**config.mk**
```make
export PLATFORM = ihp-sg13g2
export DESIGN_NAME = pattern_detector
export DESIGN_NICKNAME = d
export VERILOG_FILES = /design/src/rtl/pattern_detector.sv
export SDC_FILE = /design/constraint.sdc
export NUM_CORES = 1
export LEC_CHECK = 0
export ABC_AREA = 1
export BUFFER_PORTS_ARGS = -buffer_cell sg13g2_buf_2
export CAP_MARGIN = 20
export CORE_AREA = 24 24 87 90
export CTS_BUF_LIST = sg13g2_buf_16
export DETAILED_ROUTE_END_ITERATION = 10
export DIE_AREA = 0 0 111 114
export PLACE_DENSITY = 0.39
export SETUP_SLACK_MARGIN = 0.1
export SLEW_MARGIN = 20
export SYNTH_ARGS = -nofsm -noshare
export SYNTH_HDL_FRONTEND = slang
export SYNTH_SLANG_ARGS = --single-unit
```
**constraint.sdc**
```tcl
create_clock -name clk -period 0.8 [get_ports clk]
set_input_delay 0 -clock clk [delete_from_list [all_inputs] [get_ports clk]]
set_output_delay 0 -clock clk [all_outputs]
set_load 0.005 [all_outputs]
```
**src/rtl/pattern_detector.sv**
```systemverilog
// Purpose: serial bit-pattern detector; a match raises 'out' for HOLD_CYCLES cycles (optional macro PATTERN_RETRIGGER_EN).
// Latency: 'out' rises on the edge that samples the final pattern bit and is a registered flag.
// Backpressure: none; 'sig' is sampled every rising edge and the hold window runs independently.
module pattern_detector #(
  parameter int                     PATTERN_LEN = 4,
  parameter logic [PATTERN_LEN-1:0] PATTERN     = 4'b1001,
  parameter int                     HOLD_CYCLES = 16
) (
  input  logic clk,
  input  logic rst,
  input  logic sig,
  output logic out
);

  typedef enum logic {IDLE, HOLD} state_t;

  localparam int CNT_W  = $clog2(HOLD_CYCLES) + 1;
  localparam int FILL_W = $clog2(PATTERN_LEN + 1);

  localparam logic [CNT_W-1:0]  CNT_LOAD = CNT_W'(HOLD_CYCLES - 1);
  localparam logic [FILL_W-1:0] FILL_MAX = FILL_W'(PATTERN_LEN);
  localparam logic [FILL_W-1:0] FILL_ARM = FILL_W'(PATTERN_LEN - 1);

`ifdef PATTERN_RETRIGGER_EN
  localparam bit RETRIGGER = 1'b1;
`else
  localparam bit RETRIGGER = 1'b0;
`endif

  // Only the newest PATTERN_LEN-1 samples need storing: the current 'sig'
  // completes the window, and the oldest sample drops out on the same edge.
  logic [PATTERN_LEN-2:0] hist;
  logic [PATTERN_LEN-1:0] window;
  logic [FILL_W-1:0]      fill;
  logic [CNT_W-1:0]       cnt;
  logic [CNT_W-1:0]       cnt_nxt;
  state_t                 state;
  state_t                 state_nxt;
  logic                   match;

  assign window = {hist, sig};
  // Require a full window of real samples so reset zeros never form a match.
  assign match  = (window == PATTERN) && (fill >= FILL_ARM);

  // Shift in the new sample and count samples since reset (saturating).
  always_ff @(posedge clk or negedge rst) begin
    if (!rst) begin
      hist <= '0;
      fill <= '0;
    end else begin
      hist <= window[PATTERN_LEN-2:0];
      if (fill != FILL_MAX) fill <= fill + 1'b1;
    end
  end

  // Hold-window state and countdown registers.
  always_ff @(posedge clk or negedge rst) begin
    if (!rst) begin
      state <= IDLE;
      cnt   <= '0;
    end else begin
      state <= state_nxt;
      cnt   <= cnt_nxt;
    end
  end

  // Open the window on a match, count it down, optionally re-arm on a new match.
  always_comb begin
    state_nxt = state;
    cnt_nxt   = cnt;
    case (state)
      IDLE: begin
        if (match) begin
          state_nxt = HOLD;
          cnt_nxt   = CNT_LOAD;
        end
      end
      HOLD: begin
        if (RETRIGGER && match) begin
          cnt_nxt = CNT_LOAD;
        end else if (cnt != '0) begin
          cnt_nxt = cnt - 1'b1;
        end else begin
          state_nxt = IDLE;
        end
      end
    endcase
  end

  assign out = (state == HOLD);

endmodule

```
* Yosys cells after proc, flatten, opt, wreduce, memory -nomap -nowiden
Index checks and enable logic that the tools add are counted.
Widths: inputs -> output; s select.
** Cells by class
- $mul :: 0
- Order comparisons :: 1
- Div/mod/pow operators :: 0
- Eq/ne operators :: 4
- Reduce and logical (&&, ||, !) cells :: 3
- Bitwise logic cells :: 1
- Shift operators :: 0
- Mux-type cells :: 6
- $add $sub $neg :: 2
** Operators by type and width (count)
- $mux 5 :: 2
- $pmux 5 s2 :: 1
- $reduce_bool 5->1 :: 1
- $sub 5x1->5 const B :: 1
- $eq 4x4->1 const B :: 1
- $add 3x1->3 const B :: 1
- $ge 3x2->1 const B :: 1
- $ne 3x3->1 const B :: 1
- $mux 1 :: 2
- $ne 2x1->1 const B :: 1
- $ne 2x2->1 const B :: 1
- $pmux 1 s2 :: 1
- $reduce_and 2->1 :: 1
- $logic_and 1x1->1 :: 1
- $not 1->1 :: 1
** Word-level totals
- Register bits :: 12
- Memories kept :: 0
- Bits in read-only memories :: 0
- Bits in latches :: 0
- Output and inout port bits :: 1
- Memory bits (writable) :: 0
- Input bits :: 3

* Logic depth before layout (Yosys ltp)
Gate-level depths: netlist of the first run.
- Depth after elaboration :: 4
- Depth in mapped cells :: 6
- Gate-level depth less buffers :: 6

* Worst setup path after synthesis of the first run
Ideal clock, no wire load.
- Kind :: flip-flop to flip-flop
- From :: reg state, in the netlist out
- To :: reg cnt[0]
- Arrival :: 0.630 ns
- Stages on the path, launching flop included :: 6
- Setup slack :: 0.052 ns
- Setup time :: 0.118 ns
- Buffers on the path :: 0
- Cells stage by stage :: dfrbpq_1 nor2_1 nand3_1 nand2_2 nand2_1 nand2_1
** On the way
- Longest elaborated chain between the ends :: 3
- Elaborated cells between the ends (all ways) :: 5
- Classes of those cells :: 2 x eq/ne; 1 x mux; 1 x bitwise; 1 x reduce/logical
** RTL lines
- start: declaration :: RTL line 37 : state_t state;
- start signal: assignment :: RTL line 62 : state <= state_nxt;
- $not 1->1
- $ne 2x2->1 (no source line)
- $reduce_and 2->1 (no source line)
- end signal: assignment :: RTL line 63 : cnt <= cnt_nxt;
- end: declaration :: RTL line 35 : logic [CNT_W-1:0] cnt;
Several ways; a longest one is shown, not always the timed one.
A chain may end at the register's enable or synchronous reset.

* Worst setup path after layout of the first run
- From :: reg cnt[0]
- To :: reg cnt[3]
** On the way
- Longest elaborated chain between the ends :: 3
- Elaborated cells between the ends (all ways) :: 6
- Classes of those cells :: 1 x add/sub; 1 x eq/ne; 2 x mux; 2 x reduce/logical
** RTL lines (RTL line)
- $sub 5x1->5 or $reduce_bool 5->1 (tied branches) :: 82, 81
- $mux 5 or $ne 2x1->1 (tied branches)
- $pmux 5 s2 or $reduce_and 2->1 (tied branches)
Several ways; a longest one is shown, not always the timed one. The select of a mux whose other input is x is not followed.

==> metrics, run 1 <==
Syn Inst Count 54; CTS tree done; wire per inst 18.6 um; Stages on worst setup path 6; Worst-Skew Late Latency 0.12 ns; number of synthesized register bits 12; vias per inst 5.16; Core Region 3800 um2; dpl cell area 1030 um2; Reg clk slew, reported paths 0.02 ns; share of post-route cells with drive strength above 1 34.1%; Vias 439; outcome finished with violations; CTS Root Cell buf_16; max incr delay on CP 0.18 ns; Post-Route WL 1.58 mm; total congestion overflow 0; DRC 0; Final Max Slew Viols 0; Post-Layout Cell Count 85; unrepaired setup endpoints after global routing true; Seq/Total Area, Yosys 62.1%; syn_nets 57; Fillers 263; Avg Cell Area, Syn 17.5 um2; Total Nets Final 89; die area 12700 um2; Worst Slack Setup Final -0.00516 ns; Area Growth Syn to Fin 42.0%; Ports 4; Metal2 wire length 846 um; TritonRoute pass-1 iters 4; gpl congestion 0.468; worst hold-check path type in -> async; min cycle time layout 0.805 ns; Power Density 1750 nW/um2; clock sink count 12; DR WL Metal4 18 um; worst reg2reg path depth 6; Final HPWL DP 1.00 mm; Placed Cells incl. Taps 63; crit-path most repeated cell nand2_2; WS Path Type reg -> reg; largest net degree at the start of global routing 8; post-synthesis cell type count 14; post-route ant nets 0; Leakage 159 nW; failing checks negative setup slack; uppermost routed layer Metal4; initial antenna violation count 0; crit path buf inv count 1; Critical Path Slowest Stage Cell dfrbpq_2; crit path max fanout 5; first-pass GRT wire length 2.45 mm; Max Fclk 1240 MHz; Design Area, Final 1340 um2; Hold Vio Cnt, Final 0; Final setup violation count 1; most common cell after layout, fill and taps aside buf_1; Critical Path Sink Type flop; delay-heaviest family, CP simple AND/OR/NAND/NOR gates; clock buffer count from CTS 3; well tap count 0; Cell Chain, Critical Path nor2_2, nand4_1, nand2_2, buf_1, nand3_1, nand2_2; port bufs 3; antenna cells 0; Worst Tran Pin Value 0.110 ns; clk buf depth 2; H-Tree Depth 1; Fin Clk Skew 0.000766 ns; type of element launching the critical path flop; vias in the first global route 446; Metal3 Wirelength 713 um; Slew HR 95.6%; Synth warnings 1; Die Ht 114 um; setup TNS -0.00516 ns; Max-Cap Viols 0; commonest cells after routing, fill and taps aside 20 x buf_1, 11 x nand2_2, 8 x nand3_1; CP Data Arrival Time 0.81 ns; die width 111 um; Tot GR Track Use 1.85%; pre-CTS setup slack 0.0340 ns; period utilization 101%; VDD IR-drop max 0.0127 V; max-fanout violation count 0; Req. time, crit path 0.80 ns; Cell Area, Synth 947 um2; First DRT Iteration DRCs 47; # rows 16; Starting Density 24.9%
## where the power goes
| part | internal [mW] | switching, mW | total [mW] |
|---|---|---|---|
| Sequential | 1.00 | 0.0644 | 1.07 |
| Clock | 0.549 | 0.181 | 0.730 |
| Combinational | 0.249 | 0.308 | 0.557 |
## metal layers
metal   track usage [%]  vias up
Metal5                0        -
Metal2             4.32      188
Metal4                0        0
Metal3             3.21        8
Metal1                -      243
## cell families after synthesis
logic type,Yosys count,synth area share [%]
buf+inv,6,3.45
flops,12,62.1
compound gates,3,2.87
xor+xnor,2,3.07
simple gates,31,28.5
## sequential cells by signal, indices dropped and copies added (netlist names)
register,flops
fill,3
cnt,5
hist,3
out,1
## cell type report
class	count	area, um2	share of cell area, %
sequential	12	599	44.5
multi-input combinational	36	356	26.5
timing repair buffer	27	216	16.1
clock buffer	3	136	10.1
inverter	6	32.7	2.43
clock inverter	1	5.44	0.405
## stage by stage
step	utilization (%)	power (mW)	hold slack, ns
detailed placement	27.0	1.46	0.100
global route	35.4	2.48	0.128
CTS	34.4	2.29	0.121
global placement	27.0	1.48	0.100
floorplan	-	1.32	0.0322
finish	35.4	2.36	0.117
## final timing paths
| check | from | end | slack [ns] |
|---|---|---|---|
| max in group asynchronous | rst | hist[2]$_DFF_PN0_ | 0.50 |
| worst min-delay path | rst | fill[0]$_DFFE_PN0P_ | 0.12 |
| worst max-delay path | cnt[0]$_DFFE_PN0P_ | cnt[3]$_DFFE_PN0P_ | -0.005 |
| worst min register to register | hist[1]$_DFF_PN0_ | hist[2]$_DFF_PN0_ | 0.20 |
| worst max register to register | cnt[0]$_DFFE_PN0P_ | cnt[3]$_DFFE_PN0P_ | -0.005 |
| min in group clk | hist[1]$_DFF_PN0_ | hist[2]$_DFF_PN0_ | 0.20 |
## cells in the mapped netlist (all sizes together)
| cell type | count | area [um2] |
|---|---|---|
| nand3 | 8 | 72.6 |
| o21ai | 1 | 9.07 |
| a21oi | 2 | 18.1 |
| xor2 | 1 | 14.5 |
| xnor2 | 1 | 14.5 |
| nand2 | 17 | 134 |
| nor2b | 1 | 9.07 |
| nor2 | 3 | 29.0 |
| nand2b | 1 | 14.5 |
| dfrbpq | 12 | 588 |
| nand4 | 1 | 10.9 |
| inv | 6 | 32.7 |
## timing repair
item,in CTS,in global routing
setup endpoints to repair,5,7
cloned,0,0
hold endpoints to repair,1,0
hold buffers,1,0
setup buffers,15,2
pin swaps,6,5
resized for setup,5,7
Note: power is estimated with default switching activity, not from simulation.
==> run 2: changes to the inputs <==
- CELL_PAD_IN_SITES_DETAIL_PLACEMENT: unset -> 0
- CELL_PAD_IN_SITES_GLOBAL_PLACEMENT: unset -> 2
- PLACE_DENSITY: 0.39 -> 0.53
==> metrics, run 2 (synthesized netlist as in run 1, its figures left out) <==
Hold Vio Cnt, Final 0 (unchanged); Final HPWL DP 1.08 mm (+8.1%); CP Data Arrival Time 0.78 ns (-0.03 ns); Leakage 163 nW (+2.3%); total power 2.31 mW (-2.2%); max-fanout violation count 0 (unchanged); r2r startpoint cnt[0]$_DFFE_PN0P_; Fin Clk Skew 0.000982 ns (+0.000215 ns); pre-CTS setup slack 0.0381 ns (+0.00410 ns); Total Nets Final 82 (-7.9%); Ports 4 (unchanged); port bufs 3 (unchanged); WHS 0.0871 ns (-0.0303 ns); clk buf depth 2 (unchanged); First DRT Iteration DRCs 15 (-68%); Design Area, Final 1300 um2 (-3.6%); Final setup violation count 0 (-1); Die Ht 114 um (unchanged); clock buffer count from CTS 3 (unchanged); CTS Root Cell buf_16; sequential power share 45.7% (+0.3 points); Logic pwr share 22.8% (-0.8 points); type of element launching the critical path flop; vias per inst 5.18 (+0.29%); commonest cells after routing, fill and taps aside 11 x buf_1, 9 x nand2_2, 9 x dfrbpq_1; vias in the first global route 427 (-4.3%); gpl congestion 0.470 (+0.41%); Slew HR 95.4% (-0.23 points); Psw 0.529 mW (-4.4%); Critical Path Sink Type flop; worst reg2reg path depth 6 (unchanged); first-pass GRT wire length 2.50 mm (+2.0%); Power Internal 1.78 mW (-1.5%); die area 12700 um2 (unchanged); crit path max fanout 4 (-1); Starting Density 24.9% (unchanged); share of post-route cells with drive strength above 1 33.3% (-0.78 points); largest net degree at the start of global routing 9 (+1); clock sink count 12 (unchanged); switch share 23.0% (-0.53 points); dpl cell area 1060 um2 (+3.5%); Tot GR Track Use 1.86% (+0.0082 points); FF+latch area 593 um2 (-0.91%); Vias 404 (-8.0%); # rows 16 (unchanged); max reg flops 5 (unchanged); antenna cells 0 (unchanged); Post-Route WL 1.49 mm (-5.8%); Area Growth Syn to Fin 36.8%; Max Fclk 1280 MHz (+3.1%); Req. time, crit path 0.80 ns (about the same); unrepaired setup endpoints after global routing true; WS Path Type reg -> reg; Fillers 257 (-2.3%); VDD IR-drop max 0.0113 V (-11%); Reg clk slew, reported paths 0.02 ns (about the same); Power Density 1780 nW/um2 (+1.5%); Metal2 wire length 836 um (-1.2%); die width 111 um (unchanged); worst hold-check path type in -> async; multi-input combinational cell area 348 um2 (-2.0%); Worst Slack Setup Final 0.0187 ns (+0.0239 ns); H-Tree Depth 1 (unchanged); period utilization 97.7% (-3.0 points); CTS tree done; outcome finished clean; Reg2Reg Setup Slack 0.02 ns (+0.02 ns); Core Region 3800 um2 (unchanged); well tap count 0 (unchanged); post-route ant nets 0 (unchanged); Regs by FF count cnt: 5 flops, fill: 3 flops, hist: 3 flops; Max-Cap Viols 0 (unchanged); DR WL Metal4 5 um (-72%); most common cell after layout, fill and taps aside buf_1; min cycle time layout 0.781 ns (-0.0239 ns); Worst Tran Pin Value 0.116 ns (+0.00572 ns); initial antenna violation count 0 (unchanged); wire per inst 19.1 um (+2.7%); Metal3 Wirelength 646 um (-9.4%); clock power share 31.5% (+0.5 points); largest reg by FF count cnt; DRC 0 (unchanged); TritonRoute pass-1 iters 2 (-2); Worst-Skew Late Latency 0.12 ns (about the same); total congestion overflow 0 (unchanged); Final Max Slew Viols 0 (unchanged); setup TNS 0 ns (+0.00516 ns); FF-to-FF End cnt[0]$_DFFE_PN0P_
run 2: cell type report:
| cell class | count | share of cell area (%) |
|---|---|---|
| clock buffer | 3 | 10.5 |
| clock inverter | 1 | 0.420 |
| inverter | 6 | 2.52 |
| multi-input combinational | 36 | 26.9 |
| sequential | 12 | 45.8 |
| timing repair buffer | 20 | 13.9 |
run 2: worst max-delay path, cell delays in order (launching register included):
cell      delay (ns)
dfrbpq_1        0.18
nor2_2          0.07
nand4_1         0.11
nand2_2         0.07
buf_1           0.09
nand3_1         0.10
nand2_2         0.05
run 2: power groups by stage:
stage | clock network, mW | logic (mW) | registers [mW]
global placement | 0 | 0.471 | 1.06
global route | 0.759 | 0.597 | 1.07
floorplan | 0 | 0.251 | 1.06
CTS | 0.739 | 0.475 | 1.06
finish | 0.725 | 0.526 | 1.05
detailed placement | 0 | 0.449 | 1.06
run 2: how the worst max path moves through the flow:
stage / start / endpoint / slack (ns) / cells past startpoint
floorplan: fill[1]$_DFFE_PN0P_ / cnt[0]$_DFFE_PN0P_ / 0.08 / 6
global placement: cnt[0]$_DFFE_PN0P_ / cnt[3]$_DFFE_PN0P_ / 0.04 / 6
detailed placement: fill[1]$_DFFE_PN0P_ / cnt[0]$_DFFE_PN0P_ / 0.04 / 7
CTS: hist[2]$_DFF_PN0_ / cnt[2]$_DFFE_PN0P_ / 0.04 / 7
global route: cnt[2]$_DFFE_PN0P_ / cnt[0]$_DFFE_PN0P_ / -0.03 / 6
finish: cnt[0]$_DFFE_PN0P_ / cnt[0]$_DFFE_PN0P_ / 0.02 / 6
run 2: layer usage:
metal	GRT usage [%]	part of all wire [%]	vias to the layer above
Metal1	-	-	236
Metal2	4.20	56	166
Metal3	3.32	43	2
Metal4	0	0.34	0
Metal5	0	0	-
run 2: through the flow:
step,std cells,util (%)
final,78,34.1
after global routing,78,34.1
after global placement,67,28.0
after floorplan,54,-
after CTS,76,33.1
after detailed placement,67,28.0
run 2: what timing repair did:
action | CTS | global route
setup buffers | 4 | 2
endpoints found under the hold margin | 1 | 0
endpoints found under the setup margin | 5 | 6
hold buffers | 1 | 0
pin swaps | 2 | 2
resized for setup | 2 | 5
==> run 3: changes to the inputs <==
- BUFFER_PORTS_ARGS: -buffer_cell sg13g2_buf_2 -> -buffer_cell sg13g2_buf_1
- SKIP_CTS_REPAIR_TIMING: unset -> 1
==> metrics, run 3 (synthesized netlist as in run 1, its figures left out) <==
outcome finished clean; Starting Density 24.9% (unchanged); die width 111 um (unchanged); Regs by FF count cnt: 5 flops, fill: 3 flops, hist: 3 flops; Fin Clk Skew 0.00139 ns (+0.000409 ns); vias per inst 5.27 (+1.7%); TritonRoute pass-1 iters 4 (+2); Placed Cells incl. Taps 66 (-1.5%); Max Fclk 1330 MHz (+4.0%); Final setup violation count 0 (unchanged); port bufs 3 (unchanged); worst hold-check path type in -> async; WHS 0.177 ns (+0.0895 ns); Max-Cap Viols 0 (unchanged); Reg clk slew, reported paths 0.02 ns (about the same); Logic pwr share 19.3% (-3.5 points); period utilization 93.9% (-3.7 points); Area Growth Syn to Fin 28.7%; crit path max fanout 5 (+1); Core Region 3800 um2 (unchanged); well tap count 0 (unchanged); pre-CTS setup slack 0.0367 ns (-0.00149 ns); Power Density 1820 nW/um2 (+2.1%); Vias 374 (-7.4%); # rows 16 (unchanged); setup TNS 0 ns (unchanged); gpl congestion 0.470 (about the same); Final HPWL DP 1.10 mm (+1.1%); Ports 4 (unchanged); Total Nets Final 75 (-8.5%); First DRT Iteration DRCs 26 (+11); clock sink count 12 (unchanged); Hold Vio Cnt, Final 0 (unchanged); unrepaired setup endpoints after global routing true; initial antenna violation count 0 (unchanged); largest net degree at the start of global routing 8 (-1); wire per inst 19.7 um (+3.3%); Req. time, crit path 0.80 ns (about the same); VDD IR-drop max 0.00680 V (-40%); sequential power share 48.0% (+2.3 points); CTS tree done; first-pass GRT wire length 2.24 mm (-10%); max reg flops 5 (unchanged); Leakage 169 nW (+3.7%); Worst Tran Pin Value 0.167 ns (+0.0507 ns); clk buf depth 2 (unchanged); share of post-route cells with drive strength above 1 23.9% (-9.4 points); die area 12700 um2 (unchanged); switch share 21.9% (-1.0 points); commonest cells after routing, fill and taps aside 13 x nand2_1, 9 x buf_1, 8 x nand3_1, 8 x dfrbpq_1, 7 x inv_1; dpl cell area 1050 um2 (-0.85%); Slew HR 93.4% (-2.0 points); Worst Slack Setup Final 0.0484 ns (+0.0297 ns); Post-Layout Cell Count 71 (-9.0%); CP Data Arrival Time 0.75 ns (-0.03 ns); most common cell after layout, fill and taps aside nand2_1; DRC 0 (unchanged); CTS Root Cell buf_16; Final Max Slew Viols 0 (unchanged); largest reg by FF count cnt; H-Tree Depth 1 (unchanged); Design Area, Final 1220 um2 (-5.9%); min cycle time layout 0.752 ns (-0.0297 ns); Tot GR Track Use 1.71% (-0.15 points); max-fanout violation count 0 (unchanged); clock power share 32.7% (+1.2 points); post-route ant nets 0 (unchanged); type of element launching the critical path flop; clock buffer count from CTS 3 (unchanged); Die Ht 114 um (unchanged); Worst-Skew Late Latency 0.12 ns (about the same); Power Internal 1.73 mW (-2.6%); WS Path Type reg -> reg; total congestion overflow 0 (unchanged); Critical Path Sink Type flop; antenna cells 0 (unchanged); vias in the first global route 395 (-7.5%); Psw 0.486 mW (-8.2%); Post-Route WL 1.40 mm (-6.0%)
run 3: worst paths after layout:
check / from / endpoint / slack (ns) / cells after the start
hold reg to reg: hist[1]$_DFF_PN0_ / hist[2]$_DFF_PN0_ / 0.20 / 0
hold / removal: rst / out$_DFF_PN0_ / 0.18 / 1
setup / recovery: cnt[1]$_DFFE_PN0P_ / cnt[2]$_DFFE_PN0P_ / 0.05 / 6
setup reg to reg: cnt[1]$_DFFE_PN0P_ / cnt[2]$_DFFE_PN0P_ / 0.05 / 6
min in group clk: hist[1]$_DFF_PN0_ / hist[2]$_DFF_PN0_ / 0.20 / 0
max in group asynchronous: rst / fill[2]$_DFFE_PN0P_ / 0.45 / 2
run 3: power groups by stage:
stage	clock, mW	sequential [mW]	combinational (mW)
finish	0.725	1.06	0.428
global route	0.753	1.08	0.501
global placement	0	1.07	0.446
CTS	0.742	1.06	0.424
floorplan	0	1.06	0.251
detailed placement	0	1.07	0.417
run 3: routing by layer:
metal	share of wire [%]	wire, um	vias up	GRT usage (%)
Metal1	-	-	219	-
Metal2	51	717	155	3.55
Metal3	49	681	0	3.30
Metal4	0	0	0	0
Metal5	0	0	-	0
run 3: cell type report:
| cell class | count | area (um2) |
|---|---|---|
| fillers | 255 | 2580 |
| clock inverters | 1 | 5.44 |
| clock buffers | 3 | 136 |
| repair buffers | 13 | 120 |
| inverters | 6 | 32.7 |
| flip-flops and latches | 12 | 595 |
| multi-input cells | 36 | 330 |
run 3: worst max-delay path, stage by stage, from the launching register on:
cell	delay [ns]
dfrbpq_2	0.18
nor2_2	0.07
nand4_1	0.12
nand2_2	0.08
nand2_2	0.08
nand2_1	0.05
nand2_1	0.05
run 3: through the flow:
stage / total power, mW / utilization, %
2_1_floorplan: 1.32 / -
3_3_place_gp: 1.51 / 27.7
3_5_place_dp: 1.49 / 27.7
4_1_cts: 2.23 / 31.4
5_1_grt: 2.33 / 32.1
6_report: 2.22 / 32.1
